This run uses the ASAP7 PDK with modified .lib files. The gates' delay, capacitance and power values were changed, so the results differ from those of the original ASAP7. The other PDK files (.lef, .gds, wire RC) are unchanged.

**config.mk**
```make
export PLATFORM = asap7
export DESIGN_NAME = spi_slave_core
export DESIGN_NICKNAME = d
export VERILOG_FILES = /design/src/rtl/spi_slave_core.sv
export SDC_FILE = /design/constraint.sdc
export NUM_CORES = 1
export LEC_CHECK = 0
export BC_NLDM_LIB_FILES = /design/modified/asap7sc7p5t_AO_RVT_FF_nldm_211120.lib /design/modified/asap7sc7p5t_INVBUF_RVT_FF_nldm_220122.lib /design/modified/asap7sc7p5t_OA_RVT_FF_nldm_211120.lib /design/modified/asap7sc7p5t_SIMPLE_RVT_FF_nldm_211120.lib /design/modified/asap7sc7p5t_SEQ_RVT_FF_nldm_220123.lib
export BUFFER_PORTS_ARGS = -buffer_cell BUFx4_ASAP7_75t_R
export CELL_PAD_IN_SITES_DETAIL_PLACEMENT = 2
export CELL_PAD_IN_SITES_GLOBAL_PLACEMENT = 2
export CORE_ASPECT_RATIO = 0.75
export CORE_UTILIZATION = 35
export CORNER = BC
export CTS_BUF_LIST = BUFx16f_ASAP7_75t_R
export CTS_CLUSTER_DIAMETER = 5
export CTS_CLUSTER_SIZE = 40
export DETAILED_ROUTE_END_ITERATION = 6
export GPL_ROUTABILITY_DRIVEN = 0
export GPL_TIMING_DRIVEN = 0
export PLACE_DENSITY_LB_ADDON = 0.1
export RECOVER_POWER = 50
export SKIP_LAST_GASP = 1
export SYNTH_ARGS = -nofsm -noshare
export SYNTH_HDL_FRONTEND = slang
export SYNTH_SLANG_ARGS = --single-unit
```
**constraint.sdc**
```tcl
# times in ps, capacitances in fF
create_clock -name clk_i -period 310 [get_ports clk_i]
set_input_delay 15.5 -clock clk_i [delete_from_list [all_inputs] [get_ports clk_i]]
set_output_delay 15.5 -clock clk_i [all_outputs]
set_load 0.5 [all_outputs]
```
**src/rtl/spi_slave_core.sv**
```systemverilog
// SPI responder: oversamples sclk/ss_n/mosi in the clk_i domain, handles all
// four CPOL/CPHA modes, and shifts DATA_W-bit frames through a one-deep
// ready/valid TX holding register and a pulsed RX output.
module spi_slave_core #(
  parameter int DATA_W    = 8,
  parameter int LSB_FIRST = 0
) (
  input  logic              clk_i,
  input  logic              rst_i,
  input  logic              cpol,
  input  logic              cpha,
  input  logic              sclk_i,
  input  logic              ss_n_i,
  input  logic              mosi_i,
  output logic              miso_o,
  output logic              miso_oe_o,
  input  logic [DATA_W-1:0] tx_data_i,
  input  logic              tx_valid_i,
  output logic              tx_ready_o,
  output logic [DATA_W-1:0] rx_data_o,
  output logic              rx_valid_o,
  output logic              tx_underrun_o,
  output logic              frame_err_o
);

  localparam int CNT_W = $clog2(DATA_W + 1);

  typedef enum logic {IDLE, ACTIVE} state_t;

  state_t             state;
  logic [2:0]         sclk_s;
  logic [2:0]         ss_s;
  logic [1:0]         mosi_s;
  logic [CNT_W-1:0]   cnt;
  logic [DATA_W-1:0]  tx_sh;
  logic [DATA_W-1:0]  rx_sh;
  logic [DATA_W-1:0]  rx_next;
  logic [DATA_W-1:0]  hold_data;
  logic [DATA_W-1:0]  load_data;
  logic               sclk_rise;
  logic               sclk_fall;
  logic               lead_edge;
  logic               trail_edge;
  logic               sample_edge;
  logic               shift_edge;
  logic               ss_fall;
  logic               ss_rise;
  logic               last_bit;
  logic               load;
  logic               write;

  function automatic logic first_bit(input logic [DATA_W-1:0] v);
    return (LSB_FIRST != 0) ? v[0] : v[DATA_W-1];
  endfunction

  function automatic logic [DATA_W-1:0] shift_out(input logic [DATA_W-1:0] v);
    return (LSB_FIRST != 0) ? (v >> 1) : (v << 1);
  endfunction

  // Two-flop synchronizers plus a third flop on sclk/ss_n for edge detection
  always_ff @(posedge clk_i) begin
    if (rst_i) begin
      sclk_s <= {3{cpol}};
      ss_s   <= '1;
      mosi_s <= '0;
    end else begin
      sclk_s <= {sclk_s[1:0], sclk_i};
      ss_s   <= {ss_s[1:0], ss_n_i};
      mosi_s <= {mosi_s[0], mosi_i};
    end
  end

  // Edge classification, RX shift value and holding-register load decode
  always_comb begin
    sclk_rise   = sclk_s[1] & ~sclk_s[2];
    sclk_fall   = ~sclk_s[1] & sclk_s[2];
    lead_edge   = cpol ? sclk_fall : sclk_rise;
    trail_edge  = cpol ? sclk_rise : sclk_fall;
    sample_edge = cpha ? trail_edge : lead_edge;
    shift_edge  = cpha ? lead_edge : trail_edge;
    ss_fall     = ~ss_s[1] & ss_s[2];
    ss_rise     = ss_s[1] & ~ss_s[2];
    last_bit    = (cnt == CNT_W'(DATA_W - 1));
    if (LSB_FIRST != 0) rx_next = {mosi_s[1], rx_sh[DATA_W-1:1]};
    else                rx_next = {rx_sh[DATA_W-2:0], mosi_s[1]};
    // An empty holding register (ready high) supplies an all-zero frame
    load_data = tx_ready_o ? '0 : hold_data;
    load      = ((state == IDLE) && ss_fall) ||
                ((state == ACTIVE) && !ss_rise && sample_edge && last_bit);
    write     = tx_valid_i & tx_ready_o;
  end

  // Frame FSM, shift registers and TX holding register
  always_ff @(posedge clk_i) begin
    if (rst_i) begin
      state         <= IDLE;
      cnt           <= '0;
      tx_sh         <= '0;
      rx_sh         <= '0;
      hold_data     <= '0;
      tx_ready_o    <= 1'b1;
      miso_o        <= 1'b0;
      miso_oe_o     <= 1'b0;
      rx_data_o     <= '0;
      rx_valid_o    <= 1'b0;
      tx_underrun_o <= 1'b0;
      frame_err_o   <= 1'b0;
    end else begin
      rx_valid_o    <= 1'b0;
      tx_underrun_o <= 1'b0;
      frame_err_o   <= 1'b0;

      // A write can only land while empty, so a simultaneous load sees the
      // old (empty) contents and the new word stays queued.
      if (write) begin
        hold_data  <= tx_data_i;
        tx_ready_o <= 1'b0;
      end else if (load) begin
        tx_ready_o <= 1'b1;
      end
      if (load) tx_underrun_o <= tx_ready_o;

      case (state)
        IDLE: begin
          if (ss_fall) begin
            state     <= ACTIVE;
            miso_oe_o <= 1'b1;
            cnt       <= '0;
            if (!cpha) begin
              miso_o <= first_bit(load_data);
              tx_sh  <= shift_out(load_data);
            end else begin
              tx_sh  <= load_data;
            end
          end
        end
        ACTIVE: begin
          if (ss_rise) begin
            state     <= IDLE;
            miso_oe_o <= 1'b0;
            miso_o    <= 1'b0;
            cnt       <= '0;
            if (cnt != '0) frame_err_o <= 1'b1;
          end else if (sample_edge) begin
            rx_sh <= rx_next;
            if (last_bit) begin
              cnt        <= '0;
              rx_data_o  <= rx_next;
              rx_valid_o <= 1'b1;
              if (!cpha) begin
                miso_o <= first_bit(load_data);
                tx_sh  <= shift_out(load_data);
              end else begin
                tx_sh  <= load_data;
              end
            end else begin
              cnt <= cnt + 1'b1;
            end
          end else if (shift_edge && (cpha || (cnt != '0))) begin
            // cpha=0: a zero count here means the trailing edge after the
            // last sample, where the reloaded first bit must stay on miso.
            miso_o <= first_bit(tx_sh);
            tx_sh  <= shift_out(tx_sh);
          end
        end
        default: state <= IDLE;
      endcase
    end
  end

endmodule

```
**asap7_excerpts/config.mk**
```make
# Excerpt of asap7/config.mk
# A value set with ?= is a default, which the design's own settings replace.
export DONT_USE_CELLS          = *x1p*_ASAP7* *xp*_ASAP7*
export DONT_USE_CELLS          += SDF* ICG*
export IO_PLACER_H             ?= M4
export IO_PLACER_V             ?= M5
export MIN_ROUTING_LAYER       ?= M2
export MIN_CLK_ROUTING_LAYER   ?= M4
export MAX_ROUTING_LAYER       ?= M7
```
**asap7_excerpts/tech.lef**
```lef
# Excerpt of asap7/lef/asap7_tech_1x_201209.lef
LAYER M2
  TYPE ROUTING ;
  DIRECTION HORIZONTAL ;
  WIDTH 0.018 ;
  PITCH 0.045 0.036 ;
END M2
LAYER M3
  TYPE ROUTING ;
  DIRECTION VERTICAL ;
  PITCH 0.036 ;
  WIDTH 0.018 ;
END M3
LAYER M4
  TYPE ROUTING ;
  DIRECTION HORIZONTAL ;
  PITCH 0.048 ;
  WIDTH 0.024 ;
END M4
LAYER M5
  TYPE ROUTING ;
  DIRECTION VERTICAL ;
  PITCH 0.048 ;
  WIDTH 0.024 ;
END M5
LAYER M6
  TYPE ROUTING ;
  DIRECTION HORIZONTAL ;
  PITCH 0.064 ;
  WIDTH 0.032 ;
END M6
LAYER M7
  TYPE ROUTING ;
  DIRECTION VERTICAL ;
  PITCH 0.064 ;
  WIDTH 0.032 ;
  TYPE ROUTING ;
  DIRECTION VERTICAL ;
END M7
# Excerpt of asap7/lef/asap7sc7p5t_28_R_1x_220121a.lef
SITE asap7sc7p5t
  CLASS CORE ;
  SIZE 0.054 BY 0.270 ;
END asap7sc7p5t
```
**asap7_excerpts/setRC.tcl**
```tcl
# Excerpt of asap7/setRC.tcl
# Resistance in kohm and capacitance in fF, per um of wire. Final timing uses extracted values instead.
set_layer_rc -layer M2 -resistance 4.62311E-02 -capacitance 1.84542E-01
set_layer_rc -layer M3 -resistance 3.63251E-02 -capacitance 1.53955E-01
set_layer_rc -layer M4 -resistance 2.03083E-02 -capacitance 1.89434E-01
set_layer_rc -layer M5 -resistance 1.93005E-02 -capacitance 1.71593E-01
set_layer_rc -layer M6 -resistance 1.18619E-02 -capacitance 1.76146E-01
set_layer_rc -layer M7 -resistance 1.25311E-02 -capacitance 1.47030E-01
set_wire_rc -signal -resistance 3.23151E-02 -capacitance 1.73323E-01
set_wire_rc -clock -resistance 5.13971E-02 -capacitance 1.44549E-01
```
**asap7_excerpts/modified/cells.lib**
```liberty
/* modified .lib (not the original values) */
/* An excerpt, not the whole library; the values are the modified ones that the flow read. It holds,
   for a selection of cell families, the type with the most instances after synthesis (run 1). It
   also covers part of the worst setup path after layout (run 1). Some of that path's arcs have
   their delay table, with only the index points near the path's slews and loads. Further tables are
   examples, with their first few index points only. Units and nominal conditions, the same in each
   file, are given once. Other cells, attributes and tables are omitted. */
/* /design/modified/asap7sc7p5t_AO_RVT_FF_nldm_211120.lib (modified) */
library (asap7sc7p5t_AO_RVT_FF_nldm_211120) {
  delay_model : table_lookup;
  capacitive_load_unit (1,ff);
  leakage_power_unit : "1pW";
  time_unit : "1ps";
  voltage_unit : "1V";
  input_threshold_pct_fall : 50;
  input_threshold_pct_rise : 50;
  nom_voltage : 0.77;
  output_threshold_pct_fall : 50;
  output_threshold_pct_rise : 50;
  slew_lower_threshold_pct_fall : 10;
  slew_lower_threshold_pct_rise : 10;
  slew_upper_threshold_pct_fall : 90;
  slew_upper_threshold_pct_rise : 90;
  lu_table_template (delay_template_7x7_x1) {
    variable_1 : input_net_transition;
    variable_2 : total_output_net_capacitance;
  }
  cell (AO21x1_ASAP7_75t_R) {
    area : 0.08748;
    leakage_power () {
      value : 103.339;
    }
    pin (Y) {
      direction : output;
      function : "(A1 * A2) + (B)";
      timing () {
        related_pin : "A1";
        timing_sense : positive_unate;
        timing_type : combinational;
        cell_fall (delay_template_7x7_x1) {
          index_1 ("10, 20");
          index_2 ("0.72, 1.44");
          values ( \
            "14.6471, 16.677", \
            "17.3221, 19.3686" \
          );
        }
      }
    }
    pin (A1) {
      direction : input;
      capacitance : 0.452606;
    }
    pin (A2) {
      direction : input;
      capacitance : 0.462946;
    }
    pin (B) {
      direction : input;
      capacitance : 0.463158;
    }
  }
}
/* /design/modified/asap7sc7p5t_INVBUF_RVT_FF_nldm_220122.lib (modified) */
library (asap7sc7p5t_INVBUF_RVT_FF_nldm_211120) {
  lu_table_template (delay_template_7x7_x1) {
    variable_1 : input_net_transition;
    variable_2 : total_output_net_capacitance;
  }
  power_lut_template (power_template_7x7_x1) {
    variable_1 : input_transition_time;
    variable_2 : total_output_net_capacitance;
  }
  cell (BUFx2_ASAP7_75t_R) {
    area : 0.0729;
    leakage_power () {
      value : 84.3692;
    }
    pin (Y) {
      direction : output;
      function : "A";
      timing () {
        related_pin : "A";
        timing_sense : positive_unate;
        timing_type : combinational;
        cell_fall (delay_template_7x7_x1) {
          index_1 ("5, 10");
          index_2 ("2.88, 5.76");
          values ( \
            "13.7328, 17.0905", \
            "15.1757, 18.5075" \
          );
        }
      }
      internal_power () {
        related_pin : "A";
        rise_power (power_template_7x7_x1) {
          index_1 ("5, 10, 20");
          index_2 ("1.44, 2.88");
          values ( \
            "0.128425, 0.134286", \
            "0.124581, 0.129684", \
            "0.121317, 0.124882" \
          );
        }
      }
    }
    pin (A) {
      direction : input;
      capacitance : 0.392389;
    }
  }
  cell (BUFx6f_ASAP7_75t_R) {
    area : 0.1458;
    pin (Y) {
      direction : output;
      function : "A";
      timing () {
        related_pin : "A";
        timing_sense : positive_unate;
        timing_type : combinational;
        cell_rise (delay_template_7x7_x1) {
          index_1 ("5, 10");
          index_2 ("2.88, 5.76");
          values ( \
            "9.83805, 11.3329", \
            "11.2246, 12.7119" \
          );
        }
      }
    }
    pin (A) {
      direction : input;
      capacitance : 0.906549;
    }
  }
  cell (INVx1_ASAP7_75t_R) {
    area : 0.04374;
    leakage_power () {
      value : 41.4226;
    }
    pin (Y) {
      direction : output;
      function : "!A";
      timing () {
        related_pin : "A";
        timing_sense : negative_unate;
        timing_type : combinational;
        cell_rise (delay_template_7x7_x1) {
          index_1 ("5, 10, 20");
          index_2 ("0.72, 1.44");
          values ( \
            "3.60364, 4.97388", \
            "4.62915, 6.14069", \
            "6.08044, 8.08822" \
          );
        }
      }
    }
    pin (A) {
      direction : input;
      capacitance : 0.629019;
    }
  }
}
/* /design/modified/asap7sc7p5t_OA_RVT_FF_nldm_211120.lib (modified) */
library (asap7sc7p5t_OA_RVT_FF_nldm_211120) {
  lu_table_template (delay_template_7x7_x1) {
    variable_1 : input_net_transition;
    variable_2 : total_output_net_capacitance;
  }
  power_lut_template (power_template_7x7_x1) {
    variable_1 : input_transition_time;
    variable_2 : total_output_net_capacitance;
  }
  cell (OA211x2_ASAP7_75t_R) {
    area : 0.11664;
    leakage_power () {
      value : 124.153;
    }
    pin (Y) {
      direction : output;
      function : "(A1 * B * C) + (A2 * B * C)";
      timing () {
        related_pin : "A1";
        timing_sense : positive_unate;
        timing_type : combinational;
        cell_rise (delay_template_7x7_x1) {
          index_1 ("5, 10, 20");
          index_2 ("1.44, 2.88");
          values ( \
            "12.5834, 14.4583", \
            "13.5062, 15.3189", \
            "15.2829, 17.1396" \
          );
        }
      }
      internal_power () {
        related_pin : "C";
        when : "(!A1 * A2 * B)";
        rise_power (power_template_7x7_x1) {
          index_1 ("5, 10");
          index_2 ("1.44, 2.88, 5.76");
          values ( \
            "0.145123, 0.148916, 0.154756", \
            "0.143777, 0.147442, 0.153332" \
          );
        }
      }
    }
    pin (A1) {
      direction : input;
      capacitance : 0.449168;
    }
    pin (A2) {
      direction : input;
      capacitance : 0.473448;
    }
    pin (B) {
      direction : input;
      capacitance : 0.362724;
    }
    pin (C) {
      direction : input;
      capacitance : 0.371227;
    }
  }
}
/* /design/modified/asap7sc7p5t_SIMPLE_RVT_FF_nldm_211120.lib (modified) */
library (asap7sc7p5t_SIMPLE_RVT_FF_nldm_250407) {
  lu_table_template (delay_template_7x7) {
    variable_1 : input_net_transition;
    variable_2 : total_output_net_capacitance;
  }
  cell (AND3x1_ASAP7_75t_R) {
    area : 0.08748;
    cell_leakage_power : 47.7169;
    leakage_power () {
      value : 47.7169;
    }
    pin (Y) {
      direction : output;
      function : "(A * B * C)";
      timing () {
        related_pin : "A";
        timing_sense : positive_unate;
        timing_type : combinational;
        cell_rise (delay_template_7x7) {
          index_1 ("5, 10");
          index_2 ("0.72, 1.44");
          values ( \
            "9.78098, 11.3706", \
            "10.5607, 12.1416" \
          );
        }
      }
    }
    pin (A) {
      direction : input;
      capacitance : 0.470392;
    }
    pin (B) {
      direction : input;
      capacitance : 0.440962;
    }
    pin (C) {
      direction : input;
      capacitance : 0.4647;
    }
  }
  cell (NAND2x1_ASAP7_75t_R) {
    area : 0.08748;
    cell_leakage_power : 93.4692;
    leakage_power () {
      value : 93.4692;
    }
    pin (Y) {
      direction : output;
      function : "(!A) + (!B)";
    }
    pin (A) {
      direction : input;
      capacitance : 0.873974;
    }
    pin (B) {
      direction : input;
      capacitance : 0.875246;
    }
  }
  cell (NAND3x2_ASAP7_75t_R) {
    area : 0.2916;
    pin (Y) {
      direction : output;
      function : "(!A) + (!B) + (!C)";
      timing () {
        related_pin : "B";
        timing_sense : negative_unate;
        timing_type : combinational;
        cell_rise (delay_template_7x7) {
          index_1 ("5, 10, 20, 40");
          index_2 ("2.88, 5.76, 11.52, 23.04");
          values ( \
            "6.47522, 8.72458, 13.1104, 21.7916", \
            "7.3467, 9.62522, 14.0385, 22.7422", \
            "9.20948, 11.504, 15.9303, 24.6683", \
            "12.1622, 15.024, 19.8055, 28.5454" \
          );
        }
      }
    }
    pin (A) {
      direction : input;
      capacitance : 2.34179;
    }
    pin (B) {
      direction : input;
      capacitance : 2.28496;
    }
    pin (C) {
      direction : input;
      capacitance : 2.12001;
    }
  }
  cell (NOR2x1_ASAP7_75t_R) {
    area : 0.08748;
    cell_leakage_power : 31.6523;
    leakage_power () {
      value : 31.6523;
    }
    pin (Y) {
      direction : output;
      function : "(!A * !B)";
      timing () {
        related_pin : "A";
        timing_sense : negative_unate;
        timing_type : combinational;
        cell_rise (delay_template_7x7) {
          index_1 ("5, 10");
          index_2 ("0.72, 1.44");
          values ( \
            "4.11866, 5.26536", \
            "4.85846, 6.04176" \
          );
        }
      }
    }
    pin (A) {
      direction : input;
      capacitance : 1.10033;
    }
    pin (B) {
      direction : input;
      capacitance : 1.11523;
    }
  }
  cell (OR3x1_ASAP7_75t_R) {
    area : 0.08748;
    cell_leakage_power : 94.6487;
    leakage_power () {
      value : 94.6487;
    }
    pin (Y) {
      direction : output;
      function : "(A) + (B) + (C)";
      timing () {
        related_pin : "B";
        timing_sense : positive_unate;
        timing_type : combinational;
        cell_fall (delay_template_7x7) {
          index_1 ("10, 20, 40");
          index_2 ("2.88, 5.76, 11.52");
          values ( \
            "15.9806, 20.3444, 28.4163", \
            "17.2827, 21.6466, 29.7198", \
            "19.4872, 23.93, 32.0486" \
          );
        }
      }
    }
    pin (A) {
      direction : input;
      capacitance : 0.483734;
    }
    pin (B) {
      direction : input;
      capacitance : 0.453758;
    }
    pin (C) {
      direction : input;
      capacitance : 0.478238;
    }
  }
  cell (XOR2x2_ASAP7_75t_R) {
    area : 0.16038;
    cell_leakage_power : 164.029;
    leakage_power () {
      value : 164.029;
    }
    pin (Y) {
      direction : output;
      function : "(A * !B) + (!A * B)";
      timing () {
        related_pin : "A";
        timing_sense : non_unate;
        timing_type : combinational;
        cell_rise (delay_template_7x7) {
          index_1 ("5, 10");
          index_2 ("1.44, 2.88, 5.76");
          values ( \
            "15.9602, 17.7464, 20.7871", \
            "16.974, 18.7631, 21.8032" \
          );
        }
      }
    }
    pin (A) {
      direction : input;
      capacitance : 0.657245;
    }
    pin (B) {
      direction : input;
      capacitance : 0.713948;
    }
  }
}
/* /design/modified/asap7sc7p5t_SEQ_RVT_FF_nldm_220123.lib (modified) */
library (asap7sc7p5t_SEQ_RVT_FF_nldm_220123) {
  lu_table_template (delay_template_7x7) {
    variable_1 : input_net_transition;
    variable_2 : total_output_net_capacitance;
  }
  power_lut_template (passive_power_template_7x1) {
    variable_1 : input_transition_time;
  }
  cell (DFFHQNx1_ASAP7_75t_R) {
    area : 0.2916;
    leakage_power () {
      value : 122.065;
    }
    pin (QN) {
      direction : output;
      function : "IQN";
      timing () {
        related_pin : "CLK";
        timing_sense : non_unate;
        timing_type : rising_edge;
        cell_fall (delay_template_7x7) {
          index_1 ("5, 10");
          index_2 ("0.72, 1.44");
          values ( \
            "20.2992, 22.5471", \
            "21.26, 23.5098" \
          );
        }
      }
    }
    pin (CLK) {
      direction : input;
      capacitance : 0.495909;
      internal_power () {
        when : "(!D * !QN)";
        fall_power (passive_power_template_7x1) {
          index_1 ("5, 10");
          values ( \
            "0.489058, 0.485111" \
          );
        }
      }
    }
    pin (D) {
      direction : input;
      capacitance : 0.590282;
    }
    ff (IQN,IQNN) {
      clocked_on : "CLK";
      next_state : "!D";
    }
  }
}
```
(results with the modified .lib)
== Cells and area after synthesis (run 1), for the excerpt's cell types ==
Cells by type
  DFFHQNx1: count 50, area 14.580 µm²
  BUFx2: count 40, area 2.916 µm²
  INVx1: count 40, area 1.750 µm²
  OA211x2: count 39, area 4.549 µm²
  NAND2x1: count 33, area 2.887 µm²
  AO21x1: count 21, area 1.837 µm²
  AND3x1: count 8, area 0.700 µm²
  OR3x1: count 4, area 0.350 µm²
  NOR2x1: count 2, area 0.175 µm²
  NAND3x2: count 1, area 0.292 µm²
  XOR2x2: count 1, area 0.160 µm²
  BUFx6f: count 1, area 0.146 µm²
  types not in the excerpt (16): count 46, area 5.803 µm²
  all cells: count 286, area 36.144 µm²

== Worst setup path after layout (run 1), arc by arc ==
Loads are pin plus wire capacitance. Wire resistance can move a delay away from a plain table lookup.
Start of the path
  path type: reg2reg
  clock arrival at the launching flip-flop: 27.4 ps
Arc by arc
  DFFHQNx1: arc CLK -> QN, edge in and out rise -> fall, wire delay to the input 0.0 ps, input transition 9.1 ps, output load 0.45 fF, arc delay 20.2 ps, arrival at the output 47.6 ps
  BUFx2: arc A -> Y, edge in and out fall -> fall, wire delay to the input 0.0 ps, input transition 6.9 ps, output load 4.69 fF, arc delay 16.1 ps, arrival at the output 63.7 ps
  OR3x1: arc B -> Y, edge in and out fall -> fall, wire delay to the input 0.5 ps, input transition 13.9 ps, output load 4.76 fF, arc delay 19.0 ps, arrival at the output 83.2 ps
  AO21x1: arc A1 -> Y, edge in and out fall -> fall, wire delay to the input 0.6 ps, input transition 17.7 ps, output load 0.57 fF, arc delay 16.3 ps, arrival at the output 100.1 ps
  AO21x2: arc A2 -> Y, edge in and out fall -> fall, wire delay to the input 0.0 ps, input transition 6.1 ps, output load 4.27 fF, arc delay 19.6 ps, arrival at the output 119.7 ps
  NAND3x2: arc B -> Y, edge in and out fall -> rise, wire delay to the input 0.9 ps, input transition 15.3 ps, output load 6.66 fF, arc delay 11.0 ps, arrival at the output 131.6 ps
  AO33x2: arc A3 -> Y, edge in and out rise -> rise, wire delay to the input 0.4 ps, input transition 17.4 ps, output load 1.05 fF, arc delay 22.2 ps, arrival at the output 154.2 ps
  BUFx6f: arc A -> Y, edge in and out rise -> rise, wire delay to the input 0.1 ps, input transition 9.5 ps, output load 0.76 fF, arc delay 10.0 ps, arrival at the output 164.3 ps
At the end point
  data arrival time: 164.3 ps
  data required time: 330.1 ps
  path slack: 165.8 ps

(results with the modified .lib)
==> flow_metrics.py, run 1 <==
metrics = {
    "detailed_routing": {
        "wl_um": 744,
        "vias": 2500,
        "viasPerCell": 6.49,
        "dr.pass1.iters": 3,
        "ant_nets": 0,
        "wl_m2_um": 361,
        "avgRoutedWirePerCell_um": 1.93,
        "m4_length_um": 28,
        "drc": 0,
        "drt_iter0_drc": 47,
        "top_layer_used": "M5",
        "wl_m3_um": 339,
    },
    "setup_path": {
        "r2r_setup_slack_ps": 166,
        "arrival_ps": 164,
        "critical_path_required_ps": 330,
        "slowest_stage": "AO33x2",
        "crit_fanout": 8,
        "reg2reg_from": "sclk_s[1]$_DFF_P_",
        "endpoint_kind": "flop",
        "max_stage_delay_ps": 22,
        "critPathKind": "reg -> reg",
        "start_kind": "flop",
        "startpoint": "sclk_s[1]$_DFF_P_",
        "rr_endpoint": "tx_sh[0]$_SDFFE_PP0P_",
        "crit_chain": "BUFx2 > OR3x1 > AO21x1 > AO21x2 > NAND3x2 > AO33x2 > BUFx6f",
        "endpoint": "tx_sh[0]$_SDFFE_PP0P_",
        "reg2reg_depth": 7,
    },
    "global_routing": {
        "grt_pass1_vias": 2491,
        "gr-total-overflow": 0,
        "grt_max_degree": 15,
        "grt_use_total": 0.0645,
        "grt_first_pass_wirelength_mm": 1.20,
    },
    "sta": {
        "slew_headroom": 0.893,
        "tightest_slew_ps": 34.3,
        "fmax_ghz": 6.93,
        "tns_ps": 0,
        "whs_ps": 2.64,
        "rsz0062_at_grt": "no",
        "finalSetupViolations": 0,
        "fin_crit_ps": 144,
        "post-route-period-util": 0.465,
        "setup_ws_ps": 166,
        "fin_skew_ps": 2.48,
        "slew_violations": 0,
        "hold_viol": 0,
    },
    "clock_network": {
        "clk_pin_slew_ps": 9,
        "root_buffer": "BUFx16f",
        "hold_buffers": 0,
        "cts_buffers": 5,
        "clock-sinks": 50,
        "cts_setup_buffers": 0,
        "htreeDepth": 2,
        "cts_buffer_depth": 2,
        "clock_latency_ps": 27,
        "cts_tree": "built",
        "post_cts_resized": 0,
    },
    "placed_design": {
        "dpl.cell_count": 377,
        "port_buffers": 27,
        "pre_cts_ws_ps": 158,
        "dp_hpwl_um": 558,
        "place_area_sq_um": 40.8,
    },
    "power_and_ir_drop": {
        "power.leakage_uw": 0.0284,
        "power_density_nw_per_um2": 9750,
        "ir_worst_vdd_mv": 3.53,
    },
    "final_layout": {
        "final_nets": 336,
        "multi_input_area_sq_um": 16.6,
        "fin_cells": 385,
        "drive_above_1_share": 0.424,
        "insertedDiodeCount": 0,
        "seq_area_sq_um": 14.6,
        "fillCellCount": 648,
        "design_area_sq_um": 42.5,
        "area_growth_pct": 17.6,
    },
    "floorplanning": {
        "dieArea_sq_um": 148,
        "ios": 30,
        "dieHeight_um": 10.8,
        "core_region_area_sq_um": 101,
        "fp.dieW_um": 13.7,
        "rows": 32,
        "initial_core_util": 0.359,
    },
    "flow_run": {
        "cap_violations": 0,
    },
    "synth": {
        "ys_seq_elements": 50,
        "ys_warn_count": 1,
        "ys_seq_area_frac": 0.403,
        "syn_area_per_cell_sq_um": 0.126,
        "syn_area_sq_um": 36.1,
        "synthesis.nets": 302,
        "netlist_instances": 286,
        "ys_types": 28,
    },
    "min_path": {
        "worstHoldPathType": "in -> reg",
    },
    "run_status": {
        "outcome": "finished clean",
    },
}
-- sequential cells by signal (all words and copies together), names as in the netlist --
name           flops
tx_sh              8
hold_data          8
rx_sh              7
tx_ready_o         1
state              1
rx_data_o          8
sclk_s             3
cnt                4
miso_o             1
frame_err_o        1
ss_s               3
mosi_s             2
miso_oe_o          1
tx_underrun_o      1
rx_valid_o         1
-- power breakdown --
part	internal [uW]	switching [uW]	total (uW)	leakage, uW
registers	174	6.42	181	0.00650
clock network	85.7	87.4	173	0.00169
logic	26.7	34.1	60.8	0.0202
total	287	128	414	0.0284
-- per-stage QoR --
step / utilization / total power [uW]
final: 0.422 / 414
after global routing: 0.422 / 428
after CTS: 0.422 / 419
after detailed placement: 0.405 / 246
after global placement: 0.405 / 245
after floorplan: - / 232
-- cell usage after synthesis --
master / number / share of area
DFFHQNx1: 50 / 0.40
BUFx2: 40 / 0.081
INVx1: 40 / 0.048
OA211x2: 39 / 0.13
NAND2x1: 33 / 0.080
AO21x1: 21 / 0.051
AND3x1: 8 / 0.019
AOI221x1: 7 / 0.040
OA21x2: 7 / 0.020
AND2x2: 5 / 0.012
OR3x1: 4 / 0.0097
AOI211x1: 3 / 0.015
AOI21x1: 3 / 0.0097
OAI21x1: 3 / 0.0097
OR2x2: 3 / 0.0073
OR4x1: 3 / 0.0085
AND5x1: 2 / 0.0065
BUFx3: 2 / 0.0048
NAND3x1: 2 / 0.0089
NOR2x1: 2 / 0.0048
OR3x2: 2 / 0.0056
AND4x1: 1 / 0.0028
AO21x2: 1 / 0.0028
AO221x1: 1 / 0.0040
AO33x2: 1 / 0.0040
BUFx6f: 1 / 0.0040
NAND3x2: 1 / 0.0081
XOR2x2: 1 / 0.0044
-- how the worst min path moves through the flow --
| stage | cells after the start | end | start | slack (ps) |
|---|---|---|---|---|
| after floorplan | 2 | sclk_s[0]$_DFF_P_ | sclk_i | 16 |
| after global placement | 1 | ss_s[1]$_SDFF_PP1_ | ss_s[0]$_SDFF_PP1_ | 18 |
| after detailed placement | 1 | ss_s[1]$_SDFF_PP1_ | ss_s[0]$_SDFF_PP1_ | 18 |
| after CTS | 3 | sclk_s[0]$_DFF_P_ | sclk_i | 2 |
| after global routing | 2 | mosi_s[0]$_SDFF_PP0_ | mosi_i | 2 |
| final | 3 | sclk_s[0]$_DFF_P_ | sclk_i | 3 |
-- routing by layer --
| metal | GRT usage | vias to the layer above |
|---|---|---|
| M3 | 0.124 | 74 |
| M5 | 0.0135 | 0 |
| M4 | 0.0208 | 20 |
| M1 | - | 1019 |
| M7 | 0 | - |
| M6 | 0 | 0 |
| M2 | 0.155 | 1387 |
-- cell families (layout without fill, tap and decap cells) --
group / count (synthesis) / in the layout / synth area share
DFF: 50 / 50 / 0.403
AOI/OAI and AO/OA: 86 / 86 / 0.281
buffers and inverters: 83 / 118 / 0.138
and+or+nand+nor: 66 / 66 / 0.173
xor gates and xnor gates: 1 / 1 / 0.00444
-- cells in the final DEF, fill, tap and decap left out, drive strengths merged, types with 5 or more instances in the layout --
cell type / instances
BUF: 75
DFFHQN: 50
INV: 43
OA211: 39
NAND2: 33
AO21: 22
AND3: 8
OA21: 7
AOI221: 7
OR3: 6
AND2: 5
-- final cells by class --
cell class,instances,area share
Clock inverter,3,0.00377
Buffer,43,0.0761
Timing Repair Buffer,27,0.0648
Inverter,40,0.0412
Sequential cell,50,0.343
Clock buffer,5,0.0377
Tap cell,64,0.0439
Multi-Input combinational cell,153,0.390
-- worst max-delay path, delay by kind of cell, from the launching register on --
| family | cells | cell delay (ps) |
|---|---|---|
| AOI/OAI and AO/OA | 3 | 58 |
| and+or+nand+nor | 2 | 30 |
| buffers and inverters | 2 | 26 |
| DFF | 1 | 20 |
No activity file was read; power rests on OpenSTA's default activity.
==> run 2, diff against run 1 <==
Clock period 310 ps to 130 ps, I/O delays scaled along.
(results with the modified .lib)
==> flow_metrics.py, run 2 (synthesis results as in run 1) <==
metrics = {
    "run_status": {
        "outcome": "finished clean",
    },
    "power_and_ir_drop": {
        "power_density_nw_per_um2": 23000,
        "power.leakage_uw": 0.0298,
        "ir_worst_vdd_mv": 6.83,
    },
    "floorplanning": {
        "rows": 32,
        "initial_core_util": 0.359,
        "dieArea_sq_um": 148,
        "core_region_area_sq_um": 101,
        "ios": 30,
        "fp.dieW_um": 13.7,
        "dieHeight_um": 10.8,
    },
    "detailed_routing": {
        "viasPerCell": 6.37,
        "dr.pass1.iters": 3,
        "drc": 0,
        "wl_um": 752,
        "ant_nets": 0,
        "avgRoutedWirePerCell_um": 1.89,
        "drt_iter0_drc": 49,
        "vias": 2528,
    },
    "final_layout": {
        "area_growth_pct": 21.1,
        "insertedDiodeCount": 0,
        "final_cell_mix": "DFFHQNx1, BUFx2, OA211x2",
        "drive_above_1_share": 0.468,
        "fillCellCount": 642,
        "final_nets": 348,
        "layout_top_registers": "hold_data (8), rx_data_o (8), tx_sh (8)",
        "fin_util": 0.434,
        "layout_commonest_cell": "DFFHQNx1",
        "fin_cells": 397,
    },
    "clock_network": {
        "cts_buffers": 5,
        "cts_tree": "built",
        "cts_buffer_depth": 2,
        "htreeDepth": 2,
        "clk_pin_slew_ps": 9,
        "root_buffer": "BUFx16f",
        "clock_latency_ps": 27,
        "clock-sinks": 50,
    },
    "placed_design": {
        "port_buffers": 27,
        "dp_hpwl_um": 550,
        "pre_cts_ws_ps": -13.4,
        "dpl.cell_count": 377,
    },
    "setup_path": {
        "rr_endpoint": "tx_sh[2]$_SDFFE_PP0P_",
        "reg2reg_from": "sclk_s[1]$_DFF_P_",
        "startpoint": "sclk_s[1]$_DFF_P_",
        "reg2reg_depth": 6,
        "start_kind": "flop",
        "crit_fanout": 7,
        "r2r_setup_slack_ps": 6,
        "critPathKind": "reg -> reg",
        "arrival_ps": 147,
        "endpoint_kind": "flop",
        "critical_path_required_ps": 153,
    },
    "min_path": {
        "hold_depth": 3,
        "hold_path_startpoint": "mosi_i",
        "worstHoldPathType": "in -> reg",
        "hold_end": "mosi_s[0]$_SDFF_PP0_",
    },
    "sta": {
        "finalSetupViolations": 0,
        "fmax_ghz": 8.04,
        "slew_headroom": 0.897,
        "rsz0062_at_grt": "no",
        "setup_ws_ps": 5.63,
        "fin_skew_ps": 2.03,
        "tightest_slew_ps": 32.8,
        "slew_violations": 0,
        "fin_crit_ps": 124,
        "post-route-period-util": 0.957,
        "hold_viol": 0,
    },
    "global_routing": {
        "grt_pass1_vias": 2489,
        "grt_first_pass_wirelength_mm": 1.22,
        "grt_use_total": 0.0661,
        "gr-total-overflow": 0,
        "grt_max_degree": 16,
    },
    "flow_run": {
        "cap_violations": 0,
    },
}
-- run 2: power by group --
group | internal [uW] | total (uW) | leakage (uW) | switching [uW]
Clock | 206 | 422 | 0.00175 | 216
Combinational | 69.9 | 154 | 0.0215 | 83.7
Sequential | 416 | 431 | 0.00657 | 15.7
Total | 692 | 1010 | 0.0298 | 315
-- run 2: how the worst max path moves through the flow --
stage                                      to  slack (ps)  cells past startpoint
floorplan               tx_sh[0]$_SDFFE_PP0P_          -3                      7
global placement        tx_sh[0]$_SDFFE_PP0P_         -13                      8
detailed placement  rx_data_o[6]$_SDFFE_PP0P_         -13                      7
CTS                     tx_sh[0]$_SDFFE_PP0P_         0.2                      6
global route            tx_sh[2]$_SDFFE_PP0P_         0.6                      6
finish                  tx_sh[2]$_SDFFE_PP0P_           6                      6
-- run 2: final cells by class --
type	count	area, sq um	share of cell area
sequential	50	14.6	0.334
clock buffer	5	1.60	0.0366
multi-input combinational	153	16.7	0.382
tap	64	1.87	0.0426
timing repair buffer	41	3.95	0.0902
buffer	41	3.05	0.0696
clock inverter	3	0.204	0.00466
inverter	40	1.78	0.0406
-- run 2: through the flow --
stage	total power, uW	cell area (sq um)	hold slack (ps)	setup TNS [ps]
2_1_floorplan	553	36.2	7.21	-2.56
3_3_place_gp	585	40.8	17.8	-96.8
3_5_place_dp	585	40.8	18.1	-123
4_1_cts	1020	43.3	3.98	0
5_1_grt	1050	43.8	4.44	0
6_report	1010	43.8	4.87	0
-- run 2: worst max-delay path, stage by stage, from the launching register on --
cell and delay, ps:
DFFHQNx2 30, OR3x2 19, AO21x1 14, AO21x2 20
NAND3x2 6, BUFx3 15, AOI221x1 13
-- run 2: per-layer routing --
metal  track usage  wire length (um)
M5          0.0197                21
M6               0                 0
M2           0.159               366
M7               0                 0
M3           0.124               331
M4          0.0195                32
-- run 2: timing repair --
item                                   in CTS  in global routing
hold buffers                                5                  0
endpoints found under the hold margin      10                  0
setup endpoints to repair                  16                 14
setup buffers                               4                  5
pin swaps                                   3                  5
resized for setup                           3                  4
==> run 3, diff against run 2 <==
Settings changed: RECOVER_POWER 50 to default.
(results with the modified .lib)
==> flow_metrics.py, run 3 (synthesis results as in run 1) <==
metrics = {
    "flow_run": {
        "cap_violations": 0,
    },
    "sta": {
        "slew_headroom": 0.897,
        "whs_ps": 4.87,
        "fmax_ghz": 8.04,
        "finalSetupViolations": 0,
        "tightest_slew_ps": 32.8,
        "fin_crit_ps": 124,
        "fin_skew_ps": 2.03,
        "post-route-period-util": 0.957,
        "rsz0062_at_grt": "no",
        "hold_viol": 0,
        "tns_ps": 0,
        "setup_ws_ps": 5.63,
        "slew_violations": 0,
    },
    "power_and_ir_drop": {
        "p_comb_frac": 0.153,
        "ir_worst_vdd_mv": 6.83,
        "power.leakage_uw": 0.0299,
        "seqPwrFrac": 0.428,
        "p_int_uw": 692,
        "p_sw_frac": 0.313,
        "power_density_nw_per_um2": 23000,
        "p_switching_uw": 315,
        "clockPowerShare": 0.419,
        "power.total_uw": 1010,
    },
    "final_layout": {
        "drive_above_1_share": 0.468,
        "final_cell_mix": "DFFHQNx1, BUFx2, OA211x2",
        "multi_input_area_sq_um": 16.7,
        "seq_area_sq_um": 14.6,
        "area_growth_pct": 21.2,
        "final_nets": 348,
        "fillCellCount": 641,
        "insertedDiodeCount": 0,
        "layout_top_registers": "hold_data (8), rx_data_o (8), tx_sh (8)",
        "design_area_sq_um": 43.8,
        "layout_commonest_cell": "DFFHQNx1",
    },
    "setup_path": {
        "crit_fanout": 7,
        "slowest_stage": "DFFHQNx2",
        "crit_family": "compound AO/OA/AOI/OAI gates",
        "crit_chain": "OR3x2 > AO21x1 > AO21x2 > NAND3x2 > BUFx3 > AOI221x1",
        "endpoint_kind": "flop",
        "critPathKind": "reg -> reg",
        "worst-path-buf-inv": 1,
        "r2r_setup_slack_ps": 6,
        "start_kind": "flop",
        "arrival_ps": 147,
        "max_stage_delay_ps": 30,
        "critical_path_required_ps": 153,
    },
    "detailed_routing": {
        "drt_iter0_drc": 49,
        "avgRoutedWirePerCell_um": 1.89,
        "m4_length_um": 32,
        "wl_um": 752,
        "wl_m2_um": 366,
        "drc": 0,
        "viasPerCell": 6.37,
        "vias": 2528,
        "wl_m3_um": 331,
        "dr.pass1.iters": 3,
        "ant_nets": 0,
    },
    "floorplanning": {
        "fp.dieW_um": 13.7,
        "initial_core_util": 0.359,
        "ios": 30,
        "rows": 32,
        "core_region_area_sq_um": 101,
        "dieHeight_um": 10.8,
        "dieArea_sq_um": 148,
    },
    "clock_network": {
        "clock_latency_ps": 27,
        "root_buffer": "BUFx16f",
        "clock-sinks": 50,
        "cts_tree": "built",
        "clk_pin_slew_ps": 9,
        "cts_buffer_depth": 2,
        "htreeDepth": 2,
        "cts_buffers": 5,
    },
    "global_routing": {
        "grt_use_total": 0.0661,
        "grt_pass1_vias": 2489,
        "grt_max_degree": 16,
        "gr-total-overflow": 0,
        "grt_first_pass_wirelength_mm": 1.22,
    },
    "placed_design": {
        "dp_hpwl_um": 550,
        "pre_cts_ws_ps": -13.4,
        "place_area_sq_um": 40.8,
        "port_buffers": 27,
    },
    "run_status": {
        "outcome": "finished clean",
    },
    "min_path": {
        "worstHoldPathType": "in -> reg",
    },
}
[run 3: cell count changes in the layout (fill, tap and decap cells not counted)]
cell   previous run  this run
BUFx2            45        44
BUFx3             8         9
[run 3: what timing repair did]
item | in CTS | in global routing
gates resized for setup | 3 | 4
endpoints found under the hold margin | 10 | 0
hold buffers | 5 | 0
pin swaps | 3 | 5
gates cloned | 0 | 0
setup buffers | 4 | 5
setup endpoints to repair | 16 | 14
[run 3: area by class of cell]
| class | instances | area share |
|---|---|---|
| sequential | 50 | 0.334 |
| multi-input combinational | 153 | 0.382 |
| inverter | 40 | 0.0406 |
| buffer | 41 | 0.0696 |
| tap | 64 | 0.0426 |
| clock inverter | 3 | 0.00466 |
| clock buffer | 5 | 0.0366 |
| timing repair buffer | 41 | 0.0905 |
[run 3: per-stage QoR]
| stage | instances | utilization |
|---|---|---|
| after CTS | 393 | 0.429 |
| final | 397 | 0.435 |
| after floorplan | 286 | - |
| after detailed placement | 377 | 0.405 |
| after global placement | 377 | 0.405 |
| after global routing | 397 | 0.435 |
[run 3: final timing paths]
check                     start                     to  cells past startpoint
min reg2reg  ss_s[0]$_SDFF_PP1_     ss_s[1]$_SDFF_PP1_                      1
max           sclk_s[1]$_DFF_P_  tx_sh[2]$_SDFFE_PP0P_                      6
max reg2reg   sclk_s[1]$_DFF_P_  tx_sh[2]$_SDFFE_PP0P_                      6
min                      mosi_i   mosi_s[0]$_SDFF_PP0_                      3
[run 3: power by group through the flow]
stage / Combinational [uW] / Clock (uW) / Sequential [uW]
final: 154 / 422 / 431
after global routing: 165 / 448 / 432
after CTS: 150 / 433 / 432
after detailed placement: 146 / 0 / 440
after global placement: 145 / 0 / 440
after floorplan: 116 / 0 / 437
[run 3: worst register-to-register path, delay by kind of cell (launching register included)]
family / cells / stage delay, ps
AOI/OAI and AO/OA: 3 / 49
buffers and inverters: 1 / 15
DFF: 1 / 30
and+or+nand+nor: 2 / 26
[run 3: routing by layer]
layer / up-vias / global-route usage / share of wire
M1: 1042 / - / -
M2: 1404 / 0.159 / 0.49
M3: 62 / 0.124 / 0.44
M4: 20 / 0.0195 / 0.043
M5: 0 / 0.0197 / 0.028
M6: 0 / 0 / 0
M7: - / 0 / 0
